### src/rtl/uart_tx_frame.sv
// uart_tx_frame: req/ack byte intake, serialised as start | d1..d7,d0 | stop; define UART_TX_STOP2_EN for a second stop bit
module uart_tx_frame #(
  parameter int DIV_MAX = 1,
  parameter int TICKS_PER_BIT = 9
) (
  input  logic       clk,
  input  logic       clr,
  input  logic       req,
  input  logic [7:0] data,
  output logic       ack,
  output logic       tx,
  output logic       busy
);
  localparam int DW = DIV_MAX > 0 ? $clog2(DIV_MAX + 1) : 1;
  localparam int CW = TICKS_PER_BIT > 1 ? $clog2(TICKS_PER_BIT) : 1;
  typedef enum logic [3:0] {
    IDLE, HS_ACK, START, SLOT1, SLOT2, SLOT3, SLOT4, SLOT5, SLOT6, SLOT7, SLOT8, STOP
`ifdef UART_TX_STOP2_EN
    , STOP2
`endif
  } state_t;
`ifdef UART_TX_STOP2_EN
  localparam state_t LAST = STOP2;
`else
  localparam state_t LAST = STOP;
`endif
  state_t state;
  logic [DW-1:0] div;
  logic [CW-1:0] cnt;
  logic [7:0] sh;
  logic tick, slot_end;
  assign tick = div == DW'(DIV_MAX);
  assign slot_end = tick && cnt == CW'(TICKS_PER_BIT - 1);
  // Handshake, bit timing and shifting; the shift register holds the byte pre-rotated
  // so that bit 0 goes out last, and fills with ones so stop slots drive high for free
  always_ff @(posedge clk) begin
    if (clr) begin
      state <= IDLE;
      tx <= 1'b1;
      ack <= 1'b0;
      busy <= 1'b0;
      div <= '0;
      cnt <= '0;
      sh <= '0;
    end else if (state == IDLE) begin
      if (req) begin
        state <= HS_ACK;
        ack <= 1'b1;
        busy <= 1'b1;
        sh <= {data[0], data[7:1]};
      end
    end else if (state == HS_ACK) begin
      if (!req) begin
        state <= START;
        ack <= 1'b0;
        tx <= 1'b0;
        div <= '0;
        cnt <= '0;
      end
    end else begin
      div <= tick ? '0 : div + 1'b1;
      if (tick) cnt <= slot_end ? '0 : cnt + 1'b1;
      if (slot_end) begin
        tx <= sh[0];
        sh <= {1'b1, sh[7:1]};
        state <= state == LAST ? IDLE : state_t'(state + 4'd1);
        busy <= state != LAST;
      end
    end
  end
endmodule
### config.mk
export PLATFORM = asap7
export DESIGN_NAME = uart_tx_frame
export DESIGN_NICKNAME = d
export VERILOG_FILES = /design/src/rtl/uart_tx_frame.sv
export SDC_FILE = /design/constraint.sdc
export NUM_CORES = 1
export LEC_CHECK = 0
export BUFFER_PORTS_ARGS = -buffer_cell BUFx2_ASAP7_75t_R
export CELL_PAD_IN_SITES_DETAIL_PLACEMENT = 0
export CELL_PAD_IN_SITES_GLOBAL_PLACEMENT = 1
export CORE_MARGIN = 1.5
export CORE_UTILIZATION = 45
export CORNER = TC
export DETAILED_ROUTE_END_ITERATION = 10
export GPL_TIMING_DRIVEN = 0
export PLACE_DENSITY_LB_ADDON = 0.1
export SYNTH_ARGS = -nofsm -noshare
export SYNTH_HDL_FRONTEND = slang
export SYNTH_SLANG_ARGS = --single-unit
export TNS_END_PERCENT = 20
### constraint.sdc
# times in ps, capacitances in fF
create_clock -name clk -period 410 [get_ports clk]
set_clock_uncertainty 5 [all_clocks]
set_input_delay 20.5 -clock clk [delete_from_list [all_inputs] [get_ports clk]]
set_output_delay 20.5 -clock clk [all_outputs]
set_load 1 [all_outputs]
=== Word level (Yosys, flattened, before mapping) ===
Index checks and enable logic that the tools add are counted.

* Bitwise logic cells: 1
* Add/sub/neg operators: 3
* Muxes and demuxes: 25
* Reduce and logical (&&, ||, !) cells: 13
* Equality and inequality tests: 9

{| class="wikitable"
|+ Operators with widths
! operator !! number
|-
| two-way mux 4 bit || 10
|-
| two-way mux 8 bit || 4
|-
| AND reduction 3 bit || 5
|-
| two-way mux 1 bit || 11
|-
| adder 4 x 1 -> 4 bit, second input constant || 2
|-
| equality test 4 bit, second input constant || 2
|-
| nonzero test 2 bit || 4
|-
| != test 2 bit, second input constant || 3
|-
| equality test 4 x 1 -> 1 bit, second input constant || 1
|-
| zero test 4 bit || 1
|-
| != test 4 bit, second input constant || 1
|-
| != test 3 bit, second input constant || 1
|-
| nonzero test 3 bit || 1
|-
| != test 2 x 1 -> 1 bit, second input constant || 1
|-
| AND reduction 2 bit || 1
|-
| adder 1 bit, second input constant || 1
|-
| logical AND 1 bit || 1
|-
| NOT 1 bit || 1
|}

* Register bits after elaboration: 20
* Bits of input ports: 11
* Logic and storage cells: 58

=== Logic depth before layout (Yosys ltp) ===
Gate-level depths: netlist of the first run.

* Word-level depth: 5
* Depth in mapped cells: 7

=== Least setup slack after synthesis of the first run ===
Ideal clock, no wire load.

* Path kind: register to register
* Start point: register state[1]
* End point: register sh[4]
* Data arrival time: 229.9 ps
* Required time: 383.6 ps
* Setup time: 21.4 ps
* Stages on the path, launching flop included: 6
* Setup slack: 153.7 ps
* Cell sequence: DFFHQNx1 > AND3x2 > OR5x1 > BUFx6f > AO221x1 > OAI21x1

* Longest elaborated chain between the ends: 3
* Elaborated cells on any way between the ends: 7

{| class="wikitable"
|+ RTL lines
! element !! line !! RTL
|-
| from (decl) || 27 || <nowiki>state_t state;</nowiki>
|-
| from (signal assigned) || 66 || <nowiki>state <= state == LAST ? IDLE : state_t'(state + 4'd1);</nowiki>
|-
| equality test 4 x 1 -> 1 bit / zero test 4 bit (equally long branches) || 52, 45 ||
|-
| != test 2 bit (no source line) / nonzero test 2 bit (equally long branches) || -- ||
|-
| AND reduction 3 bit (no source line) || -- ||
|-
| to (signal assigned) || 50 || <nowiki>sh <= {data[0], data[7:1]};</nowiki>
|-
| to (signal assigned) || 65 || <nowiki>sh <= {1'b1, sh[7:1]};</nowiki>
|-
| to (decl) || 30 || <nowiki>logic [7:0] sh;</nowiki>
|}

Parallel ways exist; a longest one is shown, timed or not.
A chain may end at the register's enable or synchronous reset.

=== Worst setup path in the final report of the first run ===
* Start point: register state[1]
* End point: register busy

* Longest elaborated chain between the ends: 4
* Elaborated cells on any way between the ends: 10

{| class="wikitable"
|+ RTL lines
! element !! line !! RTL
|-
| != test 4 bit || 67 || <nowiki>busy <= state != LAST;</nowiki>
|-
| two-way mux 1 bit || 63 || <nowiki>if (slot_end) begin</nowiki>
|-
| two-way mux 1 bit || 52 || <nowiki>end else if (state == HS_ACK) begin</nowiki>
|-
| two-way mux 1 bit || 45 || <nowiki>end else if (state == IDLE) begin</nowiki>
|-
| to (signal assigned) || 41 || <nowiki>busy <= 1'b0;</nowiki>
|-
| to (signal assigned) || 49 || <nowiki>busy <= 1'b1;</nowiki>
|-
| to (signal assigned) || 67 ||
|-
| to (decl) || 12 || <nowiki>output logic busy</nowiki>
|}

Parallel ways exist; a longest one is shown, timed or not. The select of a mux whose other input is x is not followed.

==> impl_metrics.yaml, run 1 <==
die:
  coreArea_um2: 35.9
  die_area_um2: 82.4
  start_util_pct: 46.3
  num_rows: 22
  chipHeight_um: 9.08
  io_pins: 14
  die_w_um: 9.08
layout:
  areaGrowthSynthToFinish_pct: 15.6
  ff_latch_area_um2: 5.83
  nets: 158
  layout-drive-gt1-share_pct: 37.7
  fillCellCount: 203
  multi_input_area_um2: 9.48
  diodes: 0
logic_synthesis:
  ys.flop_type: "DFFHQNx1"
  syn_area_per_cell_um2: 0.130
  ys_seq_area_share_pct: 35.1
  yosys-top-cells-area: "DFFHQNx1 35%, OA21x2 8.0%, AOI211x1 7.4%"
  synth.top_cell.area_share_pct: 35.1
  yosysUniqueCellTypes: 27
  ys_warn_count: 1
  synthCells: 128
  synth_nets: 139
  synthSimpleGateAreaFrac_pct: 30.4
  async_reset_ff_share_pct: 0
  synth_most_common_cell: "DFFHQNx1"
  netlist.top_cell.by_area: "DFFHQNx1"
  synth_xor_area_share_pct: 0.965
  synth_comb_area_leader: "simple AND/OR/NAND/NOR gates"
  ys_seq_elements: 20
  synth_compound_area_share_pct: 25.7
  ys_top_cells_by_count: "20 x DFFHQNx1, 13 x INVx1, 13 x OA21x2, 10 x NAND2x1, 9 x AND3x1"
  netlist_area_um2: 16.6
  synth_fa_ha_area_share_pct: 0
clock_tree:
  cts_tree: "built"
  root_buffer: "BUFx2"
  numCtsBuffers: 3
  post_cts_resized: 0
  cts.sinks: 20
  insertion_delay_ps: 48
  cts.clk_slew.worst_paths_ps: 38
  clockBufferDepth: 2
  h-tree-depth: 1
grt:
  grt_pass1_vias: 1110
  grtUsageTotal_pct: 4.86
  grt_max_degree: 13
  overflow: 0
  grt_pass1_wl_um: 501
timing:
  timing.hold.ws_ps: 3.92
  period_share_pct: 66.9
  maxSlewViolCount: 0
  fmax_mhz: 3650
  slew-limit-headroom_pct: 79.1
  layout_setup_ws_ps: 136
  period_minus_slack_ps: 274
  hold_viol: 0
  setup_viol: 0
  tightest_slew_ps: 66.8
  rsz0062_at_grt: "no"
  fin_setup_tns_ps: 0
worst_hold_path:
  min_from: "data[5]"
  min_to: "sh[4]$_SDFFE_PP0P_"
  min_path_cells: 4
  worstHoldPathType: "primary input to flip-flop"
critical_path:
  worstSetupStartpointType: "flip-flop"
  crit_family: "simple AND/OR/NAND/NOR gates"
  critical_path.cell_chain: "AND3x2 > OR5x1 > NAND2x2 > OA211x2"
  slowest_stage: "DFFHQNx1"
  max_stage_delay_ps: 80
  critPathMaxFanout: 10
  worstSetupEndpointType: "flip-flop"
  reg2reg_from: "state[1]$_SDFFE_PP0P_"
  worst-path-buf-inv: 0
  r2r-end: "busy$_SDFFE_PP0P_"
  cp_data_arrival_time_ps: 306
  crit_required_ps: 442
  regToRegSetupSlack_ps: 136
  critical_path_class: "flip-flop to flip-flop"
  rr_worst_depth: 4
routing:
  vias: 1192
  wl_um: 297
  drt_first_iter_violations: 10
  viasPerCell: 6.27
  drc_errors: 0
  drt-pass1-iter-count: 3
  routedWlPerCell_um: 1.56
  drtAntennaViolNets: 0
pwr:
  irDropWorstVdd_mv: 2.18
  p_per_area_nw_per_um2: 8020
  cellLeakagePower_nw: 16.3
placed_design:
  place_congestion: 0.475
  portBuffers: 13
  hpwl_um: 220
  place_ws_ps: 140
status:
  status: "completed"
job:
  cap_violations: 0
==> where the power goes <==
group | internal [mW] | switching [mW] | leakage, nW
logic | 0.0261 | 0.0272 | 11.5
registers | 0.0682 | 0.00449 | 4.46
clock network | 0.00864 | 0.0194 | 0.281
total | 0.103 | 0.0511 | 16.3
==> area by class of cell <==
cell class | count | share of cell area, %
Clock buffer | 3 | 1.14
Timing Repair Buffer | 14 | 5.31
Buffer | 7 | 3.87
Sequential cell | 20 | 30.3
Multi-Input combinational cell | 88 | 49.3
Tap cell | 44 | 6.68
Clock inverter | 1 | 0.379
Inverter | 13 | 2.96
==> sequential cells by signal, summed over array words and instances, names as in the netlist <==
signal,flops
ack,1
sh,8
cnt,4
div,1
busy,1
state,4
tx,1
==> placed cells by master (no fill, tap or decap) <==
master,count
BUFx2,20
DFFHQNx1,20
INVx1,13
OA21x2,13
NAND2x1,10
AND3x1,9
AOI211x1,7
OR2x2,6
AO21x1,6
AND4x1,4
AND2x2,4
OR3x1,4
BUFx6f,3
OR5x1,3
OAI21x1,3
NOR2x1,3
OR4x1,3
NAND2x2,2
NAND3x1,2
AOI21x1,2
OA211x2,2
AND3x2,1
BUFx3,1
AO221x1,1
AND5x1,1
AO31x2,1
XNOR2x2,1
INVx3,1
==> cell families (layout without fill, tap and decap cells) <==
family,after synthesis,count (layout)
AND/OR/NAND/NOR,52,52
AO/OA/AOI/OAI,35,35
flip-flops,20,20
buffers and inverters,20,38
XOR/XNOR,1,1
==> metal layers <==
metal	vias to the layer above	GRT usage, %	wire, um
M7	-	0	0
M6	0	0	0
M5	0	1.55	11
M4	10	2.06	24
M3	52	8.50	135
M2	642	11.7	126
M1	488	-	-
==> what timing repair did <==
item / in CTS / in global routing
hold buffers: 1 / 0
endpoints found under the hold margin: 2 / 0
setup endpoints to repair: 0 / 0
setup buffers: 0 / 0
==> how the worst max path moves through the flow <==
| stage | cells past startpoint | startpoint | end |
|---|---|---|---|
| finish | 4 | state[1]$_SDFFE_PP0P_ | busy$_SDFFE_PP0P_ |
| global route | 4 | state[1]$_SDFFE_PP0P_ | busy$_SDFFE_PP0P_ |
| CTS | 4 | state[1]$_SDFFE_PP0P_ | busy$_SDFFE_PP0P_ |
| detailed placement | 4 | state[1]$_SDFFE_PP0P_ | busy$_SDFFE_PP0P_ |
| global placement | 4 | state[1]$_SDFFE_PP0P_ | sh[7]$_SDFFE_PP0P_ |
| floorplan | 5 | state[1]$_SDFFE_PP0P_ | sh[4]$_SDFFE_PP0P_ |
==> worst register-to-register path: cells and delay by family (launching register included) <==
family	cells	stage delay (ps)
AO/OA/AOI/OAI	1	37
flip-flops	1	80
AND/OR/NAND/NOR	3	141
==> through the flow <==
step           std cells  utilization, %  cell area [um^2]  power [mW]
3_3_place_gp         185            52.5              18.9       0.128
2_1_floorplan        128               -              16.6       0.120
5_1_grt              190            53.5              19.2       0.159
3_5_place_dp         185            52.5              18.9       0.129
4_1_cts              190            53.5              19.2       0.155
6_report             190            53.5              19.2       0.154
Power figures use the tool's default switching activity.
==> run 2: changes to the inputs <==
Settings changed: ABC_AREA from default to 1, CORE_UTILIZATION 45 to 42.
Clock period 410 ps to 250 ps, I/O delays scaled along.
==> impl_metrics.yaml, run 2 <==
status:
  status: "completed"
grt:
  grt_pass1_vias: 1483
  grt_max_degree: 12
  grt_pass1_wl_um: 625
  grtUsageTotal_pct: 4.74
  overflow: 0
layout:
  final_core_util_pct: 53.5
  mostFrequentLayoutCell: "OAI21x1"
  largest_register_ffs: 8
  final_cell_mix: "40 x OAI21x1, 29 x INVx1, 28 x BUFx2"
  diodes: 0
  layout-drive-gt1-share_pct: 30.5
  areaGrowthSynthToFinish_pct: 20.6
  top_register: "sh"
  reg.largest.list: "sh (8), cnt (4), state (4)"
  nets: 222
timing:
  rsz0062_at_grt: "yes"
  tightest_slew_ps: 94.1
  layout_setup_ws_ps: 2.55
  maxSlewViolCount: 0
  setup_viol: 0
  fmax_mhz: 4040
  hold_viol: 0
  period_share_pct: 99.0
  period_minus_slack_ps: 247
  slew-limit-headroom_pct: 70.6
logic_synthesis:
  yosysUniqueCellTypes: 22
  yosys-top-cells-area: "DFFHQNx1 28%, OAI21x1 22%, AOI21x1 9.9%"
  synth_nets: 186
  synthCells: 175
  synth_most_common_cell: "OAI21x1"
  async_reset_ff_share_pct: 0
  ys_seq_elements: 20
  netlist.top_cell.by_area: "DFFHQNx1"
  ys_seq_area_share_pct: 27.5
  ys.flop_type: "DFFHQNx1"
  ys_warn_count: 1
  syn_area_per_cell_um2: 0.121
  ys_top_cells_by_count: "40 x OAI21x1, 29 x INVx1, 20 x DFFHQNx1, 19 x NOR2x1, 18 x AOI21x1"
  synth.top_cell.area_share_pct: 27.5
  netlist_area_um2: 21.2
job:
  cap_violations: 0
routing:
  drt-pass1-iter-count: 2
  drt_first_iter_violations: 7
  wl_um: 372
  drc_errors: 0
  viasPerCell: 5.75
  vias: 1494
  routedWlPerCell_um: 1.43
  drtAntennaViolNets: 0
pwr:
  irDropWorstVdd_mv: 4.55
  p_per_area_nw_per_um2: 22600
  p_sw_uw: 271
  switching_share_pct: 46.9
  clkPwrFrac_pct: 8.9
  power_uw: 577
  cellLeakagePower_nw: 22.7
  pwr-share-seq_pct: 27.1
  internal_power_uw: 306
  power_frac_comb_pct: 64.0
die:
  chipHeight_um: 10.1
  die_w_um: 10.1
  die_area_um2: 102
  io_pins: 14
  num_rows: 25
  coreArea_um2: 47.7
  start_util_pct: 44.4
critical_path:
  critical_path.cell_chain: "BUFx12f > NAND2x2 > NOR2x2 > AND2x4 > BUFx12f > AO21x1 > AND2x4"
  critPathLaunch: "state[1]$_SDFFE_PP0P_"
  regToRegSetupSlack_ps: 3
  endpoint: "ack$_SDFFE_PP0P_"
  worstSetupStartpointType: "flip-flop"
  reg2reg_from: "state[1]$_SDFFE_PP0P_"
  cp_data_arrival_time_ps: 295
  worst-path-buf-inv: 2
  r2r-end: "ack$_SDFFE_PP0P_"
  rr_worst_depth: 7
  worstSetupEndpointType: "flip-flop"
  critical_path_class: "flip-flop to flip-flop"
  max_stage_delay_ps: 66
  crit_required_ps: 298
  crit_family: "simple AND/OR/NAND/NOR gates"
  crit_cells: 7
  slowest_stage: "DFFHQNx1"
  critPathMaxFanout: 10
worst_hold_path:
  worstHoldPathType: "primary input to flip-flop"
clock_tree:
  root_buffer: "BUFx2"
  cts_tree: "built"
  cts.clk_slew.worst_paths_ps: 38
  numCtsBuffers: 3
  insertion_delay_ps: 48
  clockBufferDepth: 2
  cts.sinks: 20
  h-tree-depth: 1
placed_design:
  hpwl_um: 281
  place_ws_ps: -10.5
  portBuffers: 12
  place_congestion: 0.500
## run 2: cell families (layout without fill, tap and decap cells)
group	count (synthesis)	after routing	synth area share (%)
compound gates	63	63	34.4
simple gates	51	51	25.2
xor+xnor	1	1	0.757
buf+inv	40	75	12.1
flops	20	20	27.5
## run 2: power by group through the flow
stage	Clock [mW]	Sequential, mW	Combinational, mW
floorplan	0	0.161	0.313
detailed placement	0	0.162	0.349
CTS	0.0525	0.157	0.366
finish	0.0514	0.156	0.369
global placement	0	0.162	0.346
global route	0.0551	0.158	0.386
## run 2: how the worst min path moves through the flow
stage               slack (ps)  cells past startpoint                 end    start
global placement            25                      2  sh[6]$_SDFFE_PP0P_      clr
finish                       1                      4  sh[7]$_SDFFE_PP0P_  data[0]
detailed placement          26                      2  sh[6]$_SDFFE_PP0P_      clr
floorplan                   23                      2  sh[6]$_SDFFE_PP0P_      clr
CTS                        0.9                      4  sh[7]$_SDFFE_PP0P_  data[0]
global route                 2                      4  sh[7]$_SDFFE_PP0P_  data[0]
## run 2: area by class of cell
type	instances	area (um^2)
fillers	281	22.2
repair buffers	31	2.51
inverters	32	1.44
multi-input cells	115	12.8
clock buffers	4	0.335
plain buffers	8	1.15
flip-flops and latches	20	5.86
well taps	50	1.46
## run 2: per-layer routing
layer / GRT usage, % / wire, um / part of all wire [%]
M7: 0 / 0 / 0
M6: 0 / 0 / 0
M5: 1.25 / 12 / 3.2
M4: 1.53 / 18 / 4.8
M3: 9.27 / 179 / 48
M2: 10.9 / 162 / 44
## run 2: worst reg2reg max path, stage by stage, from the launching register on
cell and delay (ps):
DFFHQNx1 66, BUFx12f 27, NAND2x2 35, NOR2x2 28, AND2x4 27, BUFx12f 20, AO21x1 28, AND2x4 19
## run 2: repair_timing
action | CTS | global route
hold buffers | 10 | 0
pin swaps | 2 | 3
resized for setup | 2 | 1
hold endpoints to repair | 8 | 0
setup buffers | 5 | 4
endpoints found under the setup margin | 15 | 16
## run 2: metrics by stage
| stage | cells | area, um^2 | TNS (ps) | hold WS (ps) |
|---|---|---|---|---|
| floorplan | 175 | 21.2 | 0 | 23.1 |
| global placement | 237 | 23.5 | -105 | 25.3 |
| detailed placement | 237 | 23.5 | -132 | 25.7 |
| CTS | 256 | 25.2 | 0 | 0.859 |
| global route | 260 | 25.6 | -13.3 | 2.33 |
| finish | 260 | 25.6 | 0 | 1.10 |
